## src/rtl/mc_ctrl_pkg.sv

```systemverilog
// Shared types and constants for the multi-cycle MIPS control FSM.
// Provides the state encoding, MIPS-I opcode/funct constants, ALU control
// codes, datapath mux encodings and the packed control word the FSM emits.
package mc_ctrl_pkg;

  localparam int unsigned OP_W       = 6;
  localparam int unsigned FUNCT_W    = 6;
  localparam int unsigned ALU_CTRL_W = 4;
  localparam int unsigned STATE_W    = 4;

  typedef enum logic [STATE_W-1:0] {
    S_FETCH     = 4'd0,
    S_DECODE    = 4'd1,
    S_MEM_ADDR  = 4'd2,
    S_MEM_READ  = 4'd3,
    S_MEM_WB    = 4'd4,
    S_MEM_WRITE = 4'd5,
    S_R_EXEC    = 4'd6,
    S_R_WB      = 4'd7,
    S_BRANCH    = 4'd8,
    S_JUMP      = 4'd9,
    S_ADDI_EX   = 4'd10,
    S_ADDI_WB   = 4'd11,
    S_HALT      = 4'd12
  } state_e;

  localparam logic [OP_W-1:0] OP_RTYPE = 6'h00;
  localparam logic [OP_W-1:0] OP_J     = 6'h02;
  localparam logic [OP_W-1:0] OP_BEQ   = 6'h04;
  localparam logic [OP_W-1:0] OP_ADDI  = 6'h08;
  localparam logic [OP_W-1:0] OP_LW    = 6'h23;
  localparam logic [OP_W-1:0] OP_SW    = 6'h2B;

  localparam logic [FUNCT_W-1:0] FN_ADD = 6'h20;
  localparam logic [FUNCT_W-1:0] FN_SUB = 6'h22;
  localparam logic [FUNCT_W-1:0] FN_AND = 6'h24;
  localparam logic [FUNCT_W-1:0] FN_OR  = 6'h25;
  localparam logic [FUNCT_W-1:0] FN_SLT = 6'h2A;

  localparam logic [ALU_CTRL_W-1:0] ALU_AND = 4'b0000;
  localparam logic [ALU_CTRL_W-1:0] ALU_OR  = 4'b0001;
  localparam logic [ALU_CTRL_W-1:0] ALU_ADD = 4'b0010;
  localparam logic [ALU_CTRL_W-1:0] ALU_SUB = 4'b0110;
  localparam logic [ALU_CTRL_W-1:0] ALU_SLT = 4'b0111;

  // What the FSM asks of the ALU; FUNCT defers to the instruction's funct field.
  typedef enum logic [1:0] {
    ALU_REQ_NONE  = 2'b00,
    ALU_REQ_ADD   = 2'b01,
    ALU_REQ_SUB   = 2'b10,
    ALU_REQ_FUNCT = 2'b11
  } alu_req_e;

  typedef enum logic [1:0] {
    SRCB_REG      = 2'b00,
    SRCB_FOUR     = 2'b01,
    SRCB_IMM      = 2'b10,
    SRCB_IMM_SHL2 = 2'b11
  } alu_src_b_e;

  typedef enum logic [1:0] {
    PCSRC_ALU    = 2'b00,
    PCSRC_ALUOUT = 2'b01,
    PCSRC_JUMP   = 2'b10
  } pc_source_e;

  // Per-state control word produced by the FSM decode.
  typedef struct packed {
    logic       pc_write;
    logic       pc_write_cond;
    logic       iord;
    logic       mem_read;
    logic       mem_write;
    logic       ir_write;
    logic       reg_write;
    logic       reg_dst;
    logic       mem_to_reg;
    logic       alu_src_a;
    alu_src_b_e alu_src_b;
    pc_source_e pc_source;
    alu_req_e   alu_req;
    logic       instr_done;
    logic       halted;
  } ctrl_t;

  // True for the R-type funct codes the datapath supports.
  function automatic logic is_rtype_funct(input logic [FUNCT_W-1:0] f);
    return (f == FN_ADD) || (f == FN_SUB) || (f == FN_AND) ||
           (f == FN_OR)  || (f == FN_SLT);
  endfunction

endpackage

```

## src/rtl/multicycle_ctrl_if.sv

```systemverilog
// Control/status bundle between the multi-cycle controller and the datapath.
// master: controller (reads IR fields, zero flag, mem_ready; drives controls).
// slave : datapath/memory side (drives IR fields and status; reads controls).
interface multicycle_ctrl_if;
  import mc_ctrl_pkg::*;

  logic [OP_W-1:0]       opcode;
  logic [FUNCT_W-1:0]    funct;
  logic                  zero;
  logic                  mem_ready;

  logic                  pc_en;
  logic                  iord;
  logic                  mem_read;
  logic                  mem_write;
  logic                  ir_write;
  logic                  reg_write;
  logic                  reg_dst;
  logic                  mem_to_reg;
  logic                  alu_src_a;
  logic [1:0]            alu_src_b;
  logic [1:0]            pc_source;
  logic [ALU_CTRL_W-1:0] alu_ctrl;
  logic                  instr_done;
  logic                  halted;

  modport master (
    input  opcode, funct, zero, mem_ready,
    output pc_en, iord, mem_read, mem_write, ir_write, reg_write, reg_dst,
           mem_to_reg, alu_src_a, alu_src_b, pc_source, alu_ctrl,
           instr_done, halted
  );

  modport slave (
    output opcode, funct, zero, mem_ready,
    input  pc_en, iord, mem_read, mem_write, ir_write, reg_write, reg_dst,
           mem_to_reg, alu_src_a, alu_src_b, pc_source, alu_ctrl,
           instr_done, halted
  );

endinterface

```

## src/rtl/multicycle_ctrl_alu_control.sv

```systemverilog
// ALU operation decoder: maps the FSM's ALU request and the R-type funct
// field onto the 4-bit ALU control code. Purely combinational.
//   alu_req  in  FSM request (none/add/sub/by-funct)
//   funct    in  IR[5:0]
//   alu_ctrl out ALU operation code
module alu_control
  import mc_ctrl_pkg::*;
(
  input  alu_req_e              alu_req,
  input  logic [FUNCT_W-1:0]    funct,
  output logic [ALU_CTRL_W-1:0] alu_ctrl
);

  always_comb begin
    alu_ctrl = ALU_AND;
    case (alu_req)
      ALU_REQ_ADD: alu_ctrl = ALU_ADD;
      ALU_REQ_SUB: alu_ctrl = ALU_SUB;
      ALU_REQ_FUNCT: begin
        case (funct)
          FN_ADD:  alu_ctrl = ALU_ADD;
          FN_SUB:  alu_ctrl = ALU_SUB;
          FN_AND:  alu_ctrl = ALU_AND;
          FN_OR:   alu_ctrl = ALU_OR;
          FN_SLT:  alu_ctrl = ALU_SLT;
          default: alu_ctrl = ALU_ADD;
        endcase
      end
      default: alu_ctrl = ALU_AND;
    endcase
  end

endmodule

```

## src/rtl/multicycle_ctrl.sv

```systemverilog
// Multi-cycle MIPS control FSM. Steps each instruction through
// FETCH/DECODE/EXECUTE/MEMORY/WRITEBACK, stalls on mem_ready in the memory
// states and parks in a sticky HALT on unsupported encodings.
//   clk    in  system clock
//   reset  in  asynchronous active-low reset (forces FETCH and zero outputs)
//   bus    master side of multicycle_ctrl_if (IR fields, zero, mem_ready in;
//          datapath controls, instr_done, halted out)
module multicycle_ctrl
  import mc_ctrl_pkg::*;
(
  input  logic              clk,
  input  logic              reset,
  multicycle_ctrl_if.master bus
);

  state_e                state_q;
  state_e                state_d;
  ctrl_t                 ctrl_c;
  ctrl_t                 ctrl_o;
  logic [ALU_CTRL_W-1:0] alu_ctrl_c;

  // State register
  always_ff @(posedge clk or negedge reset) begin
    if (!reset) begin
      state_q <= S_FETCH;
    end else begin
      state_q <= state_d;
    end
  end

  // Next-state and Moore control decode
  always_comb begin
    state_d = state_q;
    ctrl_c  = '0;
    case (state_q)
      S_FETCH: begin
        ctrl_c.mem_read  = 1'b1;
        ctrl_c.alu_src_b = SRCB_FOUR;
        ctrl_c.alu_req   = ALU_REQ_ADD;
        ctrl_c.pc_source = PCSRC_ALU;
        // IR and PC only load on the cycle the fetch actually completes
        if (bus.mem_ready) begin
          ctrl_c.ir_write = 1'b1;
          ctrl_c.pc_write = 1'b1;
          state_d         = S_DECODE;
        end
      end
      S_DECODE: begin
        // Speculatively form the branch target into ALUOut
        ctrl_c.alu_src_b = SRCB_IMM_SHL2;
        ctrl_c.alu_req   = ALU_REQ_ADD;
        case (bus.opcode)
          OP_RTYPE: state_d = is_rtype_funct(bus.funct) ? S_R_EXEC : S_HALT;
          OP_LW,
          OP_SW:    state_d = S_MEM_ADDR;
          OP_BEQ:   state_d = S_BRANCH;
          OP_J:     state_d = S_JUMP;
          OP_ADDI:  state_d = S_ADDI_EX;
          default:  state_d = S_HALT;
        endcase
      end
      S_MEM_ADDR: begin
        ctrl_c.alu_src_a = 1'b1;
        ctrl_c.alu_src_b = SRCB_IMM;
        ctrl_c.alu_req   = ALU_REQ_ADD;
        state_d          = (bus.opcode == OP_SW) ? S_MEM_WRITE : S_MEM_READ;
      end
      S_MEM_READ: begin
        ctrl_c.mem_read = 1'b1;
        ctrl_c.iord     = 1'b1;
        if (bus.mem_ready) state_d = S_MEM_WB;
      end
      S_MEM_WB: begin
        ctrl_c.reg_write  = 1'b1;
        ctrl_c.mem_to_reg = 1'b1;
        ctrl_c.instr_done = 1'b1;
        state_d           = S_FETCH;
      end
      S_MEM_WRITE: begin
        ctrl_c.mem_write = 1'b1;
        ctrl_c.iord      = 1'b1;
        // Store retires on the cycle memory accepts it
        if (bus.mem_ready) begin
          ctrl_c.instr_done = 1'b1;
          state_d           = S_FETCH;
        end
      end
      S_R_EXEC: begin
        ctrl_c.alu_src_a = 1'b1;
        ctrl_c.alu_src_b = SRCB_REG;
        ctrl_c.alu_req   = ALU_REQ_FUNCT;
        state_d          = S_R_WB;
      end
      S_R_WB: begin
        ctrl_c.reg_write  = 1'b1;
        ctrl_c.reg_dst    = 1'b1;
        ctrl_c.instr_done = 1'b1;
        state_d           = S_FETCH;
      end
      S_BRANCH: begin
        ctrl_c.alu_src_a     = 1'b1;
        ctrl_c.alu_src_b     = SRCB_REG;
        ctrl_c.alu_req       = ALU_REQ_SUB;
        ctrl_c.pc_write_cond = 1'b1;
        ctrl_c.pc_source     = PCSRC_ALUOUT;
        ctrl_c.instr_done    = 1'b1;
        state_d              = S_FETCH;
      end
      S_JUMP: begin
        ctrl_c.pc_write   = 1'b1;
        ctrl_c.pc_source  = PCSRC_JUMP;
        ctrl_c.instr_done = 1'b1;
        state_d           = S_FETCH;
      end
      S_ADDI_EX: begin
        ctrl_c.alu_src_a = 1'b1;
        ctrl_c.alu_src_b = SRCB_IMM;
        ctrl_c.alu_req   = ALU_REQ_ADD;
        state_d          = S_ADDI_WB;
      end
      S_ADDI_WB: begin
        ctrl_c.reg_write  = 1'b1;
        ctrl_c.instr_done = 1'b1;
        state_d           = S_FETCH;
      end
      S_HALT: begin
        ctrl_c.halted = 1'b1;
        state_d       = S_HALT;
      end
      default: begin
        // Unreachable encodings are treated as a fault
        state_d = S_HALT;
      end
    endcase
  end

  alu_control u_alu_control (
    .alu_req  (ctrl_c.alu_req),
    .funct    (bus.funct),
    .alu_ctrl (alu_ctrl_c)
  );

  // Outputs drop to zero the moment reset is asserted, without waiting for clk
  assign ctrl_o = reset ? ctrl_c : '0;

  assign bus.pc_en      = ctrl_o.pc_write | (ctrl_o.pc_write_cond & bus.zero);
  assign bus.iord       = ctrl_o.iord;
  assign bus.mem_read   = ctrl_o.mem_read;
  assign bus.mem_write  = ctrl_o.mem_write;
  assign bus.ir_write   = ctrl_o.ir_write;
  assign bus.reg_write  = ctrl_o.reg_write;
  assign bus.reg_dst    = ctrl_o.reg_dst;
  assign bus.mem_to_reg = ctrl_o.mem_to_reg;
  assign bus.alu_src_a  = ctrl_o.alu_src_a;
  assign bus.alu_src_b  = ctrl_o.alu_src_b;
  assign bus.pc_source  = ctrl_o.pc_source;
  assign bus.alu_ctrl   = reset ? alu_ctrl_c : '0;
  assign bus.instr_done = ctrl_o.instr_done;
  assign bus.halted     = ctrl_o.halted;

endmodule

```

## src/flat_wrapper.sv

```systemverilog
// flat-port wrapper written by rule: the top's interface ports become plain ports
module multicycle_ctrl_flat import mc_ctrl_pkg::*;
  (clk, reset, bus_opcode, bus_funct, bus_zero, bus_mem_ready, bus_pc_en, bus_iord, bus_mem_read, bus_mem_write, bus_ir_write, bus_reg_write, bus_reg_dst, bus_mem_to_reg, bus_alu_src_a, bus_alu_src_b, bus_pc_source, bus_alu_ctrl, bus_instr_done, bus_halted);
  multicycle_ctrl_if bus_i ();
  input  logic clk;
  input  logic reset;
  input wire logic [$bits(bus_i.opcode)-1:0] bus_opcode;
  input wire logic [$bits(bus_i.funct)-1:0] bus_funct;
  input wire logic [$bits(bus_i.zero)-1:0] bus_zero;
  input wire logic [$bits(bus_i.mem_ready)-1:0] bus_mem_ready;
  output wire logic [$bits(bus_i.pc_en)-1:0] bus_pc_en;
  output wire logic [$bits(bus_i.iord)-1:0] bus_iord;
  output wire logic [$bits(bus_i.mem_read)-1:0] bus_mem_read;
  output wire logic [$bits(bus_i.mem_write)-1:0] bus_mem_write;
  output wire logic [$bits(bus_i.ir_write)-1:0] bus_ir_write;
  output wire logic [$bits(bus_i.reg_write)-1:0] bus_reg_write;
  output wire logic [$bits(bus_i.reg_dst)-1:0] bus_reg_dst;
  output wire logic [$bits(bus_i.mem_to_reg)-1:0] bus_mem_to_reg;
  output wire logic [$bits(bus_i.alu_src_a)-1:0] bus_alu_src_a;
  output wire logic [$bits(bus_i.alu_src_b)-1:0] bus_alu_src_b;
  output wire logic [$bits(bus_i.pc_source)-1:0] bus_pc_source;
  output wire logic [$bits(bus_i.alu_ctrl)-1:0] bus_alu_ctrl;
  output wire logic [$bits(bus_i.instr_done)-1:0] bus_instr_done;
  output wire logic [$bits(bus_i.halted)-1:0] bus_halted;
  assign bus_i.opcode = bus_opcode;
  assign bus_i.funct = bus_funct;
  assign bus_i.zero = bus_zero;
  assign bus_i.mem_ready = bus_mem_ready;
  assign bus_pc_en = bus_i.pc_en;
  assign bus_iord = bus_i.iord;
  assign bus_mem_read = bus_i.mem_read;
  assign bus_mem_write = bus_i.mem_write;
  assign bus_ir_write = bus_i.ir_write;
  assign bus_reg_write = bus_i.reg_write;
  assign bus_reg_dst = bus_i.reg_dst;
  assign bus_mem_to_reg = bus_i.mem_to_reg;
  assign bus_alu_src_a = bus_i.alu_src_a;
  assign bus_alu_src_b = bus_i.alu_src_b;
  assign bus_pc_source = bus_i.pc_source;
  assign bus_alu_ctrl = bus_i.alu_ctrl;
  assign bus_instr_done = bus_i.instr_done;
  assign bus_halted = bus_i.halted;
  multicycle_ctrl u_core (.clk(clk), .reset(reset), .bus(bus_i));
endmodule
```

## config.mk

```make
export PLATFORM = ihp-sg13g2
export DESIGN_NAME = multicycle_ctrl_flat
export DESIGN_NICKNAME = d
export VERILOG_FILES = /design/src/rtl/mc_ctrl_pkg.sv /design/src/rtl/multicycle_ctrl_if.sv /design/src/rtl/multicycle_ctrl_alu_control.sv /design/src/rtl/multicycle_ctrl.sv /design/src/flat_wrapper.sv
export SDC_FILE = /design/constraint.sdc
export NUM_CORES = 1
export LEC_CHECK = 0
export BUFFER_PORTS_ARGS = -buffer_cell sg13g2_buf_4
export CAP_MARGIN = 10
export CORE_AREA = 35 35 98 101
export DETAILED_ROUTE_END_ITERATION = 10
export DIE_AREA = 0 0 133 136
export PLACE_DENSITY = 0.68
export SYNTH_ARGS = -nofsm -noshare
export SYNTH_HDL_FRONTEND = slang
export SYNTH_HIERARCHICAL = 1
export SYNTH_SLANG_ARGS = --single-unit
```

## constraint.sdc

```tcl
create_clock -name clk -period 1.6 [get_ports clk]
set_clock_uncertainty 0.05 [all_clocks]
set_input_delay 0.24 -clock clk [delete_from_list [all_inputs] [get_ports clk]]
set_output_delay 0.24 -clock clk [all_outputs]
set_load 0.05 [all_outputs]
```

==> results of run 1 <==
[cell type report]
cell class | count | area (um2) | share of cell area, %
inverters | 7 | 38.1 | 2.09
tie cells | 1 | 7.26 | 0.398
multi-input cells | 101 | 1000 | 55.0
flip-flops and latches | 4 | 196 | 10.7
repair buffers | 43 | 552 | 30.2
clock buffers | 3 | 27.2 | 1.49
[power by group through the flow]
| stage | Clock [mW] | Sequential [mW] | Combinational (mW) |
|---|---|---|---|
| 2_1_floorplan | 0 | 0.203 | 0.521 |
| 3_3_place_gp | 0 | 0.210 | 0.701 |
| 3_5_place_dp | 0 | 0.212 | 0.710 |
| 4_1_cts | 0.0625 | 0.211 | 0.713 |
| 5_1_grt | 0.0679 | 0.216 | 0.775 |
| 6_report | 0.0611 | 0.212 | 0.713 |
[logic make-up (layout without fill, tap and decap cells)]
| logic type | after synthesis | in the layout | share of synthesized area [%] |
|---|---|---|---|
| simple gates | 74 | 74 | 52.5 |
| flops | 4 | 4 | 14.8 |
| compound gates | 22 | 22 | 16.0 |
| other cells | 1 | 1 | 0.547 |
| xor+xnor | 2 | 2 | 2.19 |
| mux | 3 | 3 | 4.10 |
| buf+inv | 15 | 53 | 9.85 |
[worst max-delay path by stage]
| stage | end | startpoint | slack (ns) | depth (start not counted) |
|---|---|---|---|---|
| 2_1_floorplan | bus_alu_src_a | u_core/state_q[1]$_DFFE_PN0P_ | 0.18 | 4 |
| 3_3_place_gp | bus_alu_ctrl[0] | u_core/state_q[1]$_DFFE_PN0P_ | 0.25 | 8 |
| 3_5_place_dp | bus_alu_ctrl[0] | u_core/state_q[0]$_DFFE_PN0P_ | 0.21 | 8 |
| 4_1_cts | bus_alu_ctrl[0] | u_core/state_q[0]$_DFFE_PN0P_ | 0.06 | 8 |
| 5_1_grt | bus_alu_ctrl[0] | u_core/state_q[1]$_DFFE_PN0P_ | 0.02 | 8 |
| 6_report | bus_alu_ctrl[0] | u_core/state_q[0]$_DFFE_PN0P_ | 0.12 | 8 |
[routing by layer]
layer / routed length [um] / track usage, % / up-vias
Metal5: 0 / 0 / -
Metal4: 47 / 0 / 0
Metal3: 1930 / 5.16 / 14
Metal2: 2110 / 7.00 / 427
Metal1: - / - / 492
[metrics by stage]
| step | hold slack, ns | total power [mW] | util (%) | worst slack, ns |
|---|---|---|---|---|
| floorplan | 0.287 | 0.724 | - | 0.179 |
| global placement | 0.411 | 0.911 | 46.9 | 0.255 |
| detailed placement | 0.413 | 0.922 | 46.9 | 0.214 |
| CTS | 0.314 | 0.987 | 47.7 | 0.0552 |
| global route | 0.320 | 1.06 | 47.9 | 0.0183 |
| finish | 0.321 | 0.987 | 47.9 | 0.119 |
[placed cells by master, fill, tap and decap left out]
| master | count |
|---|---|
| buf_1 | 10 |
| a21oi_1 | 7 |
| buf_4 | 33 |
| a21o_1 | 2 |
| or3_1 | 1 |
| nand2_1 | 7 |
| a22oi_1 | 3 |
| buf_2 | 3 |
| and4_1 | 3 |
| nor2_1 | 15 |
| and2_1 | 6 |
| nor2_2 | 2 |
| nand2b_2 | 1 |
| nand3b_1 | 2 |
| o21ai_1 | 10 |
| nand4_1 | 2 |
| nand3_1 | 4 |
| nor2b_1 | 6 |
| nor4_1 | 4 |
| nor3_1 | 5 |
| nor3_2 | 1 |
| dfrbpq_1 | 4 |
| nand2b_1 | 5 |
| xor2_1 | 1 |
| and3_1 | 3 |
| tielo | 1 |
| mux2_1 | 3 |
| xnor2_1 | 1 |
| nor2b_2 | 3 |
| or2_1 | 4 |
| inv_1 | 7 |
[repair_timing]
| action | CTS | global route |
|---|---|---|
| setup buffers | 0 | 0 |
| endpoints found under the hold margin | 0 | 0 |
| resized for setup | 0 | 3 |
| setup endpoints to repair | 0 | 2 |
[tightest hold or removal path: stages]
cell and delay (ns):
buf_4 0.08, nor3_1 0.04, a21o_1 0.11
==> flow_results.org, run 1 <==
** Timing
- Final Max Slew Viols :: 0
- Total count of hold-check failures in the final report :: 0
- Setup repair after global routing left no endpoint under its margin.
- Sum of negative setup slack :: 0 ns
- Setup violations remaining at the end of the flow were counted as 0.
- At the pin with the least slew margin, the transition time is ~0.22 ns.
- Max-fanout violation count :: 0
- Relative slew margins :: 91.1%
- Based on the critical path, the design can be clocked at up to 675 MHz.
- After layout, the worst path uses a little over 90% of the clock period.
- The worst path needs 1.48 ns of the cycle, external delays included.

** Worst setup path
- Arrival time worst endpoint :: 1.19 ns
- Walking the worst path, the cells encountered are nand2b_1 > nor2_2 > nor2_1 > inv_1 > nand3_1 > a21oi_1 > and2_1 > buf_4.
- The worst setup path is launched from a flop.
- Critical Path Slowest Stage Cell :: dfrbpq_1
- Critical R2R Capture :: u_core/state_q[2]$_DFFE_PN0P_
- CP bufs+invs :: 2
- Internal reg-to-reg setup slack :: ~0.3 ns
- CP max FO :: 7
- Reg2reg start :: u_core/state_q[2]$_DFFE_PN0P_
- Grouping stages by cell kind, the critical path spends the most delay in simple AND/OR/NAND/NOR gates.
- Counting cells, the worst reg-to-reg path comes to 7.
- Required time at the worst-slack endpoint :: between 1 and 1.5 ns
- STA classifies the critical path endpoint as an output pin.
- Critical path type :: flop to output pin
- Worst stage delay on the critical path :: ~0.22 ns

** Flow run
- Maxcap violations :: 0

** Hold path
- The startpoint identified for the worst hold timing path is bus_mem_ready.
- Min-Delay Path Depth :: 3
- The worst hold path terminates at u_core/state_q[1]$_DFFE_PN0P_.
- The worst hold path belongs to the class input port to flop.

** Global route
- Entering global routing, the biggest net connects 9 pins.
- For this run the aggregate overflow at the end of global routing stands at 0.
- Global routing used ~3% of the available tracks.
- Number of antenna violations at the first check in global routing :: 0
- The first global-routing pass estimated 5.95 mm of wire.
- Via count of the first global-routing pass :: around 920

** Yosys
- After synthesis, the netlist uses 30 different library cells.
- Synthesized netlist cell count :: between 100 and 150
- nor2_1 is the most common cell in the netlist.
- Synthesis inferred 4 register bits.
- Cell types with the largest area share after synthesis :: dfrbpq_1 15%, nor2_1 9.3%, o21ai_1 6.8%
- Dominant register cell in the synthesized netlist :: dfrbpq_1
- Area share of the largest cell type after synthesis :: 14.8%
- After synthesis, flip-flops and latches occupy 14.8% of the total area.
- Post-synth net total :: approximately 140
- The Yosys step of the flow raised 5 warnings.
- In this run the cell area of the synthesized design comes to between 0.001 and 0.0015 mm2.
- After synthesis, the mean cell area works out to 11.0 um2.
- The biggest area contributor in the post-synthesis netlist is dfrbpq_1.
- Most frequent cells after synthesis :: 17 x nor2_1, 10 x o21ai_1

** Clock network
- The number of hold buffers added after CTS was 0.
- Inserted Clock Buffers :: 3
- After clock tree synthesis, the clock-pin slew on the worst setup and hold paths is 0.03 ns.
- CTS H-tree lvls :: 1
- Largest buffer count on any clock path :: 2
- At the later pin of the worst-skew pair, clock insertion delay measures around 0.14 ns.
- TritonCTS clock tree :: built
- Number of clock sinks seen by CTS :: 4
- Clock tree synthesis selected as its root buffer the cell buf_2.

** Finish
- Reg with most FFs :: u_core/state_q
- Finished Cell Area :: between 0.0015 and 0.002 mm2
- For this run, the number of standard cells in the final layout without fillers is 159.
- The net count of the finished layout is approximately 180.
- Number of flip-flops in the largest register :: 4
- Top flop regs :: u_core/state_q x4
- The number of antenna diodes in the final layout is 0.
- Compared with the post-synthesis result, the final layout area differs by 37.5%.
- Layout cell share with drive strength beyond 1 :: ~27%
- Fill cells :: 250

** Detailed routing
- Wire length reported by the detailed router :: 4.09 mm
- Remaining DRCs :: 0
- For this block, the via count after detailed routing is approximately 930.
- Avg WL per Cell :: 25.7 um
- Number of search-and-repair iterations in the first detailed-routing pass :: 4
- Detail Route Antenna Nets :: 0
- In the routed layout, each cell is associated on average with a via count of between 5 and 6.
- The first routing iteration left 26 violations.

** Placement
- Routability-driven placement finished with a final weighted congestion of between 0.5 and 0.6.
- After detailed placement, the total cell area comes to 0.00179 mm2.
- Dpl cells :: 156
- Input and output buffers added on the ports amount to 33.
- DP HPWL :: about 3.6 mm

** Die
- In this run the count of I/O pins placed on the die edge is 35.
- Die outline area :: between 0.015 and 0.02 mm2
- The design received a total of 0 well taps at floorplan.
- From bottom edge to top edge, the die measures 136 um.
- Initial core utilization :: 34.9%
- Horizontal die dimension :: between 100 and 150 um
- In this run the core area contains 16 standard-cell rows.
- Core area :: roughly 0.0038 mm2

** Status
- Status :: finished clean

** Pwr
- Power density over the cells :: 541 mW/mm2
- Combinational share of power :: between 70% and 80%
- Internal Pwr Total :: slightly above 500 uW
- Clk network pwr share :: approximately 6.2%
- The analysis attributes to net switching a power of between 400 and 500 uW.
- In this run switching power makes up between 40% and 50% of total power.
- Sequential power share :: a little over a fifth
- Leakage power of the design :: between 100 and 150 nW
- VDD sags by at most 5.75 mV.
(Power assumes the default switching activity.)
==> run 2, diff against run 1 <==
--- a/config.mk
+++ b/config.mk
@@ -7,9 +7,9 @@
 export LEC_CHECK = 0
 export BUFFER_PORTS_ARGS = -buffer_cell sg13g2_buf_4
 export CAP_MARGIN = 10
-export CORE_AREA = 35 35 98 101
+export CORE_AREA = 18 18 81 84
 export DETAILED_ROUTE_END_ITERATION = 10
-export DIE_AREA = 0 0 133 136
+export DIE_AREA = 0 0 99 102
 export PLACE_DENSITY = 0.68
 export SYNTH_ARGS = -nofsm -noshare
 export SYNTH_HDL_FRONTEND = slang
==> run 2 against run 1 <==
Non-clock buffer count shrank 1. Wire length down 14%. Sequential share of layout area is 0.13 points lower. Cell count down 0.63%. Critical path depth rose by 1. Sequential power is 6% higher. Clock power is 8.5% higher. Clock-buffer cell count unchanged. Setup slack got worse by 0.024 ns. Core utilization fell by 1.9 points. Final area up 1.2%. Die area is 44% lower. Critical path type unchanged. Largest power group unchanged.
==> flow_results.org, run 2 (synthesized netlist as in run 1, its figures left out) <==
** Global route
- Global-route wire length before repair :: 5.60 mm (-5.9%)
- Global-route usage over all layers :: 4.94% (+2.0 points)
- Largest net degree at the start of global routing :: 9 (unchanged)
- The via count of the first global-routing pass was 889 (-2.8%).
- Number of antenna violations at the first check in global routing :: 0 (unchanged)
- The total global routing overflow came to 0 (unchanged).

** Timing
- The worst slew margin relative to its limit was 91.2% (+0.16 points).
- Final Max Slew Viols :: 0 (unchanged)
- Post-route clock period utilization :: 94.1% (+1.5 points)
- The shortest period the worst path allows was 1.51 ns (+0.0241 ns).
- The least setup slack across all paths after layout was 0.0946 ns (-0.0241 ns).
- Final setup vio count :: 0 (unchanged)
- F_max :: 664 MHz (-1.6%)
- The transition at the pin with the smallest max-transition slack is 0.220 ns (-0.00411 ns).
- The final-report hold violation count came to 0 (unchanged).
- The number of max-fanout violations in the final report is 0 (unchanged).

** Detailed routing
- Wire length reported by the detailed router :: 3.51 mm (-14%)
- DR WL Metal3 :: 1.33 mm (-31%)
- The detailed-routing wirelength on Metal2 was 2.08 mm (-1.3%).
- The number of routed nets with antenna violations came to 0 (unchanged).
- Drt initial violations :: 55 (+110%)
- Avg WL per Cell :: 22.2 um (-14%)
- Avg Vias per Cell :: 5.76 (-1.8%)
- The residual DRC count came to 0 (unchanged).
- Number of search-and-repair iterations in the first detailed-routing pass :: 4 (unchanged)
- The routed wire length on Metal4 came to 98 um (+110%).
- Routed vias :: 910 (-2.5%)

** Die
- The die span in x is 99 um (-26%).
- Top Ports :: 35 (unchanged)
- Core area :: 0.00401 mm2 (+5.4%)
- Rows :: 17 (+1)
- The well tap count is 0 (unchanged).
- Die outline area :: 0.0101 mm2 (-44%)
- Height of the die :: 102 um (-25%)
- The initial core utilization was 33.1% (-1.8 points).

** Clock network
- Source-to-sink clock delay at the later pin of the worst-skew pair :: 0.15 ns (about the same)
- The maximum level of the CTS H-tree is 1 (unchanged).
- TritonCTS clock tree :: built
- Number of clock sinks seen by CTS :: 4 (unchanged)
- The clock slew at the register clock pins of the worst setup and hold paths came to 0.04 ns (about the same).
- Inserted Clock Buffers :: 3 (unchanged)
- CTS Root Cell :: buf_2
- The maximum buffer depth of the clock tree is 2 (unchanged).
- CTS hold repair buffers :: 0 (unchanged)

** Status
- Status :: finished clean

** Worst setup path
- The depth of the worst register-to-register path is 6 (-1).
- Required time at the worst-slack endpoint :: 1.31 ns (about the same)
- Nature of the critical path endpoint :: output pin
- CP bufs+invs :: 3 (+1)
- On the critical path, the stage with the largest delay is an instance of dfrbpq_1.
- Arrival time worst endpoint :: 1.22 ns (+0.03 ns)
- Largest delay contributor family on the critical path :: simple AND/OR/NAND/NOR gates
- CP max FO :: 7 (unchanged)
- Critical path type :: flop to output pin
- Cells along the critical path :: buf_8 > or2_1 > nor2_1 > nor2_2 > inv_2 > nand3_1 > a21oi_1 > and2_1 > buf_4
- The cell count along the critical path came to 9 (+1).
- Worst stage delay on the critical path :: 0.24 ns (+0.02 ns)
- Startpoint kind of the worst setup timing path :: flop

** Placement
- DP HPWL :: 2.91 mm (-18%)
- Dpl cells :: 155 (-0.64%)
- Placer Congestion :: 0.507 (-2.3%)
- The number of port buffers is 33 (unchanged).
- Pre-CTS setup slack :: 0.162 ns (-0.0525 ns)

** Pwr
- Maximum vdd drop :: 7.82 mV (+36%)
- The areal power density over the cells came to 549 mW/mm2 (+1.5%).
- The leakage dissipation is 144 nW (+8.0%).

** Finish
- The number of flip-flops in the largest register is 4 (unchanged).
- The number of fill cells was 268 (+7.2%).
- The top cell types in the final layout, fill and taps aside, are 33 x buf_4, 14 x nor2_1, 10 x o21ai_1.
- Area growth from synthesis to layout :: 39.1%
- Top flop regs :: u_core/state_q x4
- Reg with most FFs :: u_core/state_q
- The library cell used most frequently in the layout, excluding fill and tap cells, is buf_4.
- The proportion of layout cells with a drive suffix above 1 was 30.4% (+3.3 points).
- Final antenna diode count :: 0 (unchanged)
- The total number of nets in the final design came to 176 (-0.56%).
- The final cell count without fillers came to 158 (-0.63%).

** Hold path
- HP Class :: input port to asynchronous set/reset pin

** Flow run
- Maxcap violations :: 0 (unchanged)
## run 2: repair_timing
item                                    in CTS  in global routing
endpoints found under the setup margin       1                  3
setup buffers                                0                  0
resized for setup                            1                  8
## run 2: path summary, 6_finish.rpt
path,startpoint,to,slack [ns]
min reg2reg,u_core/state_q[3]$_DFFE_PN0P_,u_core/state_q[3]$_DFFE_PN0P_,0.43
min,reset,u_core/state_q[3]$_DFFE_PN0P_,0.24
min in group clk,bus_mem_ready,u_core/state_q[1]$_DFFE_PN0P_,0.32
max reg2reg,u_core/state_q[2]$_DFFE_PN0P_,u_core/state_q[2]$_DFFE_PN0P_,0.40
max,u_core/state_q[3]$_DFFE_PN0P_,bus_alu_ctrl[0],0.09
max in group asynchronous,reset,u_core/state_q[1]$_DFFE_PN0P_,0.93
## run 2: worst reg2reg max path, stage by stage (launching register included)
cell and delay [ns]:
dfrbpq_1 0.25, buf_1 0.19, nor2b_1 0.15, nor3_2 0.04, a21oi_1 0.09, or3_1 0.12, mux2_1 0.17
## run 2: stage by stage
stage               power (mW)  TNS (ns)  area (um2)  hold WS [ns]  util [%]
floorplan                0.724         0        1330         0.287         -
global placement         0.898         0        1780         0.398      44.3
detailed placement       0.911         0        1780         0.396      44.3
CTS                      0.978         0        1810         0.247      45.1
global route              1.09   -0.0654        1850         0.237      46.0
finish                    1.01         0        1850         0.245      46.0
## run 2: layer usage
metal / part of all wire, % / GRT usage [%]
Metal2: 59 / 14.1
Metal3: 38 / 6.47
Metal4: 2.8 / 0
Metal5: 0 / 0
## run 2: report_power, final
group          internal (mW)  switching, mW
registers              0.185         0.0390
clock network         0.0367         0.0295
logic                  0.308          0.415
## run 2: area by class of cell
class | count | area [um2] | share of cell area, %
Timing Repair Buffer | 42 | 562 | 30.5
Tie cell | 1 | 7.26 | 0.393
Clock buffer | 3 | 27.2 | 1.47
Multi-Input combinational cell | 101 | 1010 | 54.9
Sequential cell | 4 | 196 | 10.6
Inverter | 7 | 39.9 | 2.16
==> run 3, diff against run 2 <==
--- a/config.mk
+++ b/config.mk
@@ -10,7 +10,7 @@
 export CORE_AREA = 18 18 81 84
 export DETAILED_ROUTE_END_ITERATION = 10
 export DIE_AREA = 0 0 99 102
-export PLACE_DENSITY = 0.68
+export PLACE_DENSITY_LB_ADDON = 0.3
 export SYNTH_ARGS = -nofsm -noshare
 export SYNTH_HDL_FRONTEND = slang
 export SYNTH_HIERARCHICAL = 1
==> constraint.sdc (replaced) <==
create_clock -name clk -period 1.9 [get_ports clk]
set_clock_uncertainty 0.05 [all_clocks]
set_input_delay 0.285 -clock clk [delete_from_list [all_inputs] [get_ports clk]]
set_output_delay 0.285 -clock clk [all_outputs]
set_load 0.05 [all_outputs]
==> run 3 against run 2 <==
Critical path depth unchanged. Register-to-register slack improved by 0.33 ns. Clock power decreased by 23%. Sequential cell count unchanged. Sequential share of layout area increased by 0.19 points. Hold slack improved by 0.12 ns. Non-clock buffer count increased by 1. Power decreased by 19%. Combinational power decreased by 18%. Critical endpoint is now bus_alu_ctrl[2]. Via count decreased by 0.55%. Global-route usage increased by 0.11 points. Core utilization decreased by 0.81 points.
==> flow_results.org, run 3 (synthesized netlist as in run 1, its figures left out) <==
** Worst setup path
- Startpoint kind of the worst setup timing path :: flop
- In this run the critical register-to-register path is captured at u_core/state_q[0]$_DFFE_PN0P_.
- The number of buffer and inverter instances along the worst setup path is 2 (-1).
- Required time at the worst-slack endpoint :: 1.56 ns (+0.25 ns)
- CP max FO :: 8 (+1)
- Arrival time worst endpoint :: 1.33 ns (+0.11 ns)
- In this run the critical register-to-register path is launched from u_core/state_q[0]$_DFFE_PN0P_.
- Internal reg-to-reg setup slack :: 0.73 ns (+0.33 ns)
- Critical Path Slowest Stage Cell :: dfrbpq_1
- Among cell families on the critical path, the largest total delay comes from simple AND/OR/NAND/NOR gates.
- Critical path type :: flop to output pin
- Worst stage delay on the critical path :: 0.20 ns (-0.04 ns)
- Following the worst setup path forward leads to its endpoint at bus_alu_ctrl[2].
- The depth of the worst register-to-register path is 6 (unchanged).
- The most critical setup path has its startpoint at u_core/state_q[3]$_DFFE_PN0P_.
- Nature of the critical path endpoint :: output pin
- In this design, the critical path's most frequently occurring cell is nor2_1.
- Cells along the critical path :: buf_1 > nand2b_1 > nor2_1 > a21oi_1 > nor2_1 > nand4_1 > o21ai_1 > and2_1 > buf_4
- Count of cell instances traversed by the critical path :: 9 (unchanged)

** Timing
- Final setup vio count :: 0 (unchanged)
- The final critical path takes up just under 90% of the cycle.
- Relative slew margins :: 91.4% (+0.13 points)
- For this run, the top clock speed supported by timing is about 600 MHz.
- Sum of negative setup slack :: 0 ns (unchanged)
- Minimum clock period after layout :: ~1.7 ns
- Max-fanout violation count :: 0 (unchanged)
- The max-slew violation count came to 0 (unchanged).
- Setup repair after global routing left no endpoint under its margin.
- The final-report hold violation count was 0 (unchanged).
- The transition at the pin with the smallest max-transition slack is 0.217 ns (-0.00332 ns).

** Die
- Rows :: 17 (unchanged)
- Total number of tap cells :: 0 (unchanged)
- Horizontal die dimension :: 99 um (unchanged)
- The initial core utilization is 33.1% (unchanged).
- The number of top-level design ports came to 35 (unchanged).
- Die outline area :: 0.0101 mm2 (unchanged)
- The die span in y is 102 um (unchanged).
- The area of the core is 0.00401 mm2 (unchanged).

** Hold path
- HP Class :: input port to flop

** Finish
- Area growth from synthesis to layout :: 36.7%
- The largest registers in the layout are u_core/state_q x4.
- The number of flip-flops in the largest register was 4 (unchanged).
- The library cells used most frequently in the layout, excluding fill and tap cells, are 33 x buf_4, 17 x nor2_1, 10 x o21ai_1, 10 x buf_1.
- Most common cell after layout, fill and taps aside :: buf_4
- Fill cells :: 262 (-2.2%)
- Storage element area :: 196 um2 (unchanged)
- Reg with most FFs :: u_core/state_q
- The total number of nets in the final design was 177 (+0.57%).
- Total area of multi-input combinational cells :: 992 um2 (-2.0%)
- Non-filler instance count after layout :: 159 (+0.63%)
- The count of antenna diodes in the layout was 0 (unchanged).
- The post-route cell area is 0.00181 mm2 (-1.8%).
- The proportion of layout cells with a drive suffix above 1 was 25.2% (-5.2 points).

** Placement
- DP HPWL :: 2.94 mm (+1.1%)
- Cell Area, Placed :: 0.00179 mm2 (+0.41%)
- The number of port buffers is 33 (unchanged).
- Placer Congestion :: 0.498 (-1.8%)
- Dpl cells :: 156 (+0.65%)

** Clock network
- The clock net sink count is 4 (unchanged).
- The maximum level of the CTS H-tree is 1 (unchanged).
- Largest buffer count on any clock path :: 2 (unchanged)
- TritonCTS clock tree :: built
- The root buffer cell chosen for the clock tree is buf_2.
- The TritonCTS buffer count came to 3 (unchanged).
- Source-to-sink clock delay at the later pin of the worst-skew pair :: 0.13 ns (-0.02 ns)
- The total setup buffers inserted after CTS came to 0 (unchanged).
- The post-cts hold buffer count was 0 (unchanged).
- Clock-pin transition on the worst setup and hold timing paths :: 0.03 ns (about the same)
- Gates resized, CTS repair :: 0 (-1)

** Detailed routing
- Remaining DRCs :: 0 (unchanged)
- DR WL Metal3 :: 1.33 mm (-0.15%)
- Drt initial violations :: 48 (-13%)
- The routed wirelength normalized by instance count is 21.5 um (-3.4%).
- Detail Route Antenna Nets :: 0 (unchanged)
- The routed wire length on Metal4 is 75 um (-23%).
- Wire length on Metal2 :: 2.01 mm (-3.6%)
- The number of vias in the routed layout is 905 (-0.55%).
- The via density per instance is 5.69 (-1.2%).
- Wire length reported by the detailed router :: 3.41 mm (-2.8%)
- The number of detailed-route iterations in the first pass came to 4 (unchanged).

** Pwr
- The areal power density over the cells is 453 mW/mm2 (-18%).
- Power, Total :: 821 uW (-19%)
- Leakage power of the design :: 147 nW (+1.7%)
- The peak ir drop on the vdd network was 3.20 mV (-59%).

** Global route
- The wire length of the first global-routing pass came to 5.74 mm (+2.4%).
- The total global routing overflow came to 0 (unchanged).
- Via count of the first global-routing pass :: 917 (+3.1%)
- Global-route usage over all layers :: 5.06% (+0.11 points)
- The pin count of the biggest net entering global routing came to 9 (unchanged).
- The initial antenna violation count was 0 (unchanged).

** Flow run
- Maxcap violations :: 0 (unchanged)

** Status
- The run finished with clean final reports.
[run 3: cell count changes in the layout (fill, tap and decap cells not counted), sizes merged]
cell | previous run | this run
buf | 45 | 46
[run 3: layer usage]
metal | share of wire (%) | track usage [%] | vias to the layer above
Metal5 | 0 | 0 | -
Metal4 | 2.2 | 0 | 0
Metal2 | 59 | 13.9 | 398
Metal1 | - | - | 489
Metal3 | 39 | 7.06 | 18
[run 3: per-stage QoR]
stage                     hold slack [ns]  util, %  setup WS (ns)
after floorplan                     0.332        -          0.434
after global placement              0.409     44.5          0.476
after detailed placement            0.425     44.5          0.384
after CTS                           0.363     45.2          0.228
after global routing                0.353     45.2         0.0337
final                               0.368     45.2          0.233
[run 3: tightest hold or removal path, cell delays in order]
cell and delay (ns):
buf_4 0.08, nor3_1 0.04, a21o_1 0.11
[run 3: cell type report]
class	count	area share, %
timing repair buffer	43	30.4
clock buffer	3	1.50
multi-input combinational	101	54.8
inverter	7	2.10
sequential	4	10.8
tie	1	0.400
[run 3: how the worst min path moves through the flow]
stage / from / end / slack [ns] / depth (start not counted)
6_report: bus_mem_ready / u_core/state_q[1]$_DFFE_PN0P_ / 0.37 / 3
5_1_grt: bus_mem_ready / u_core/state_q[1]$_DFFE_PN0P_ / 0.35 / 3
4_1_cts: bus_mem_ready / u_core/state_q[1]$_DFFE_PN0P_ / 0.36 / 3
3_5_place_dp: u_core/state_q[3]$_DFFE_PN0P_ / u_core/state_q[3]$_DFFE_PN0P_ / 0.43 / 3
3_3_place_gp: u_core/state_q[3]$_DFFE_PN0P_ / u_core/state_q[3]$_DFFE_PN0P_ / 0.41 / 3
2_1_floorplan: reset / u_core/state_q[0]$_DFFE_PN0P_ / 0.33 / 0
[run 3: power by group]
| group | internal (mW) | total, mW | switching, mW |
|---|---|---|---|
| Clock | 0.0307 | 0.0512 | 0.0203 |
| Sequential | 0.156 | 0.176 | 0.0201 |
| Combinational | 0.242 | 0.594 | 0.353 |
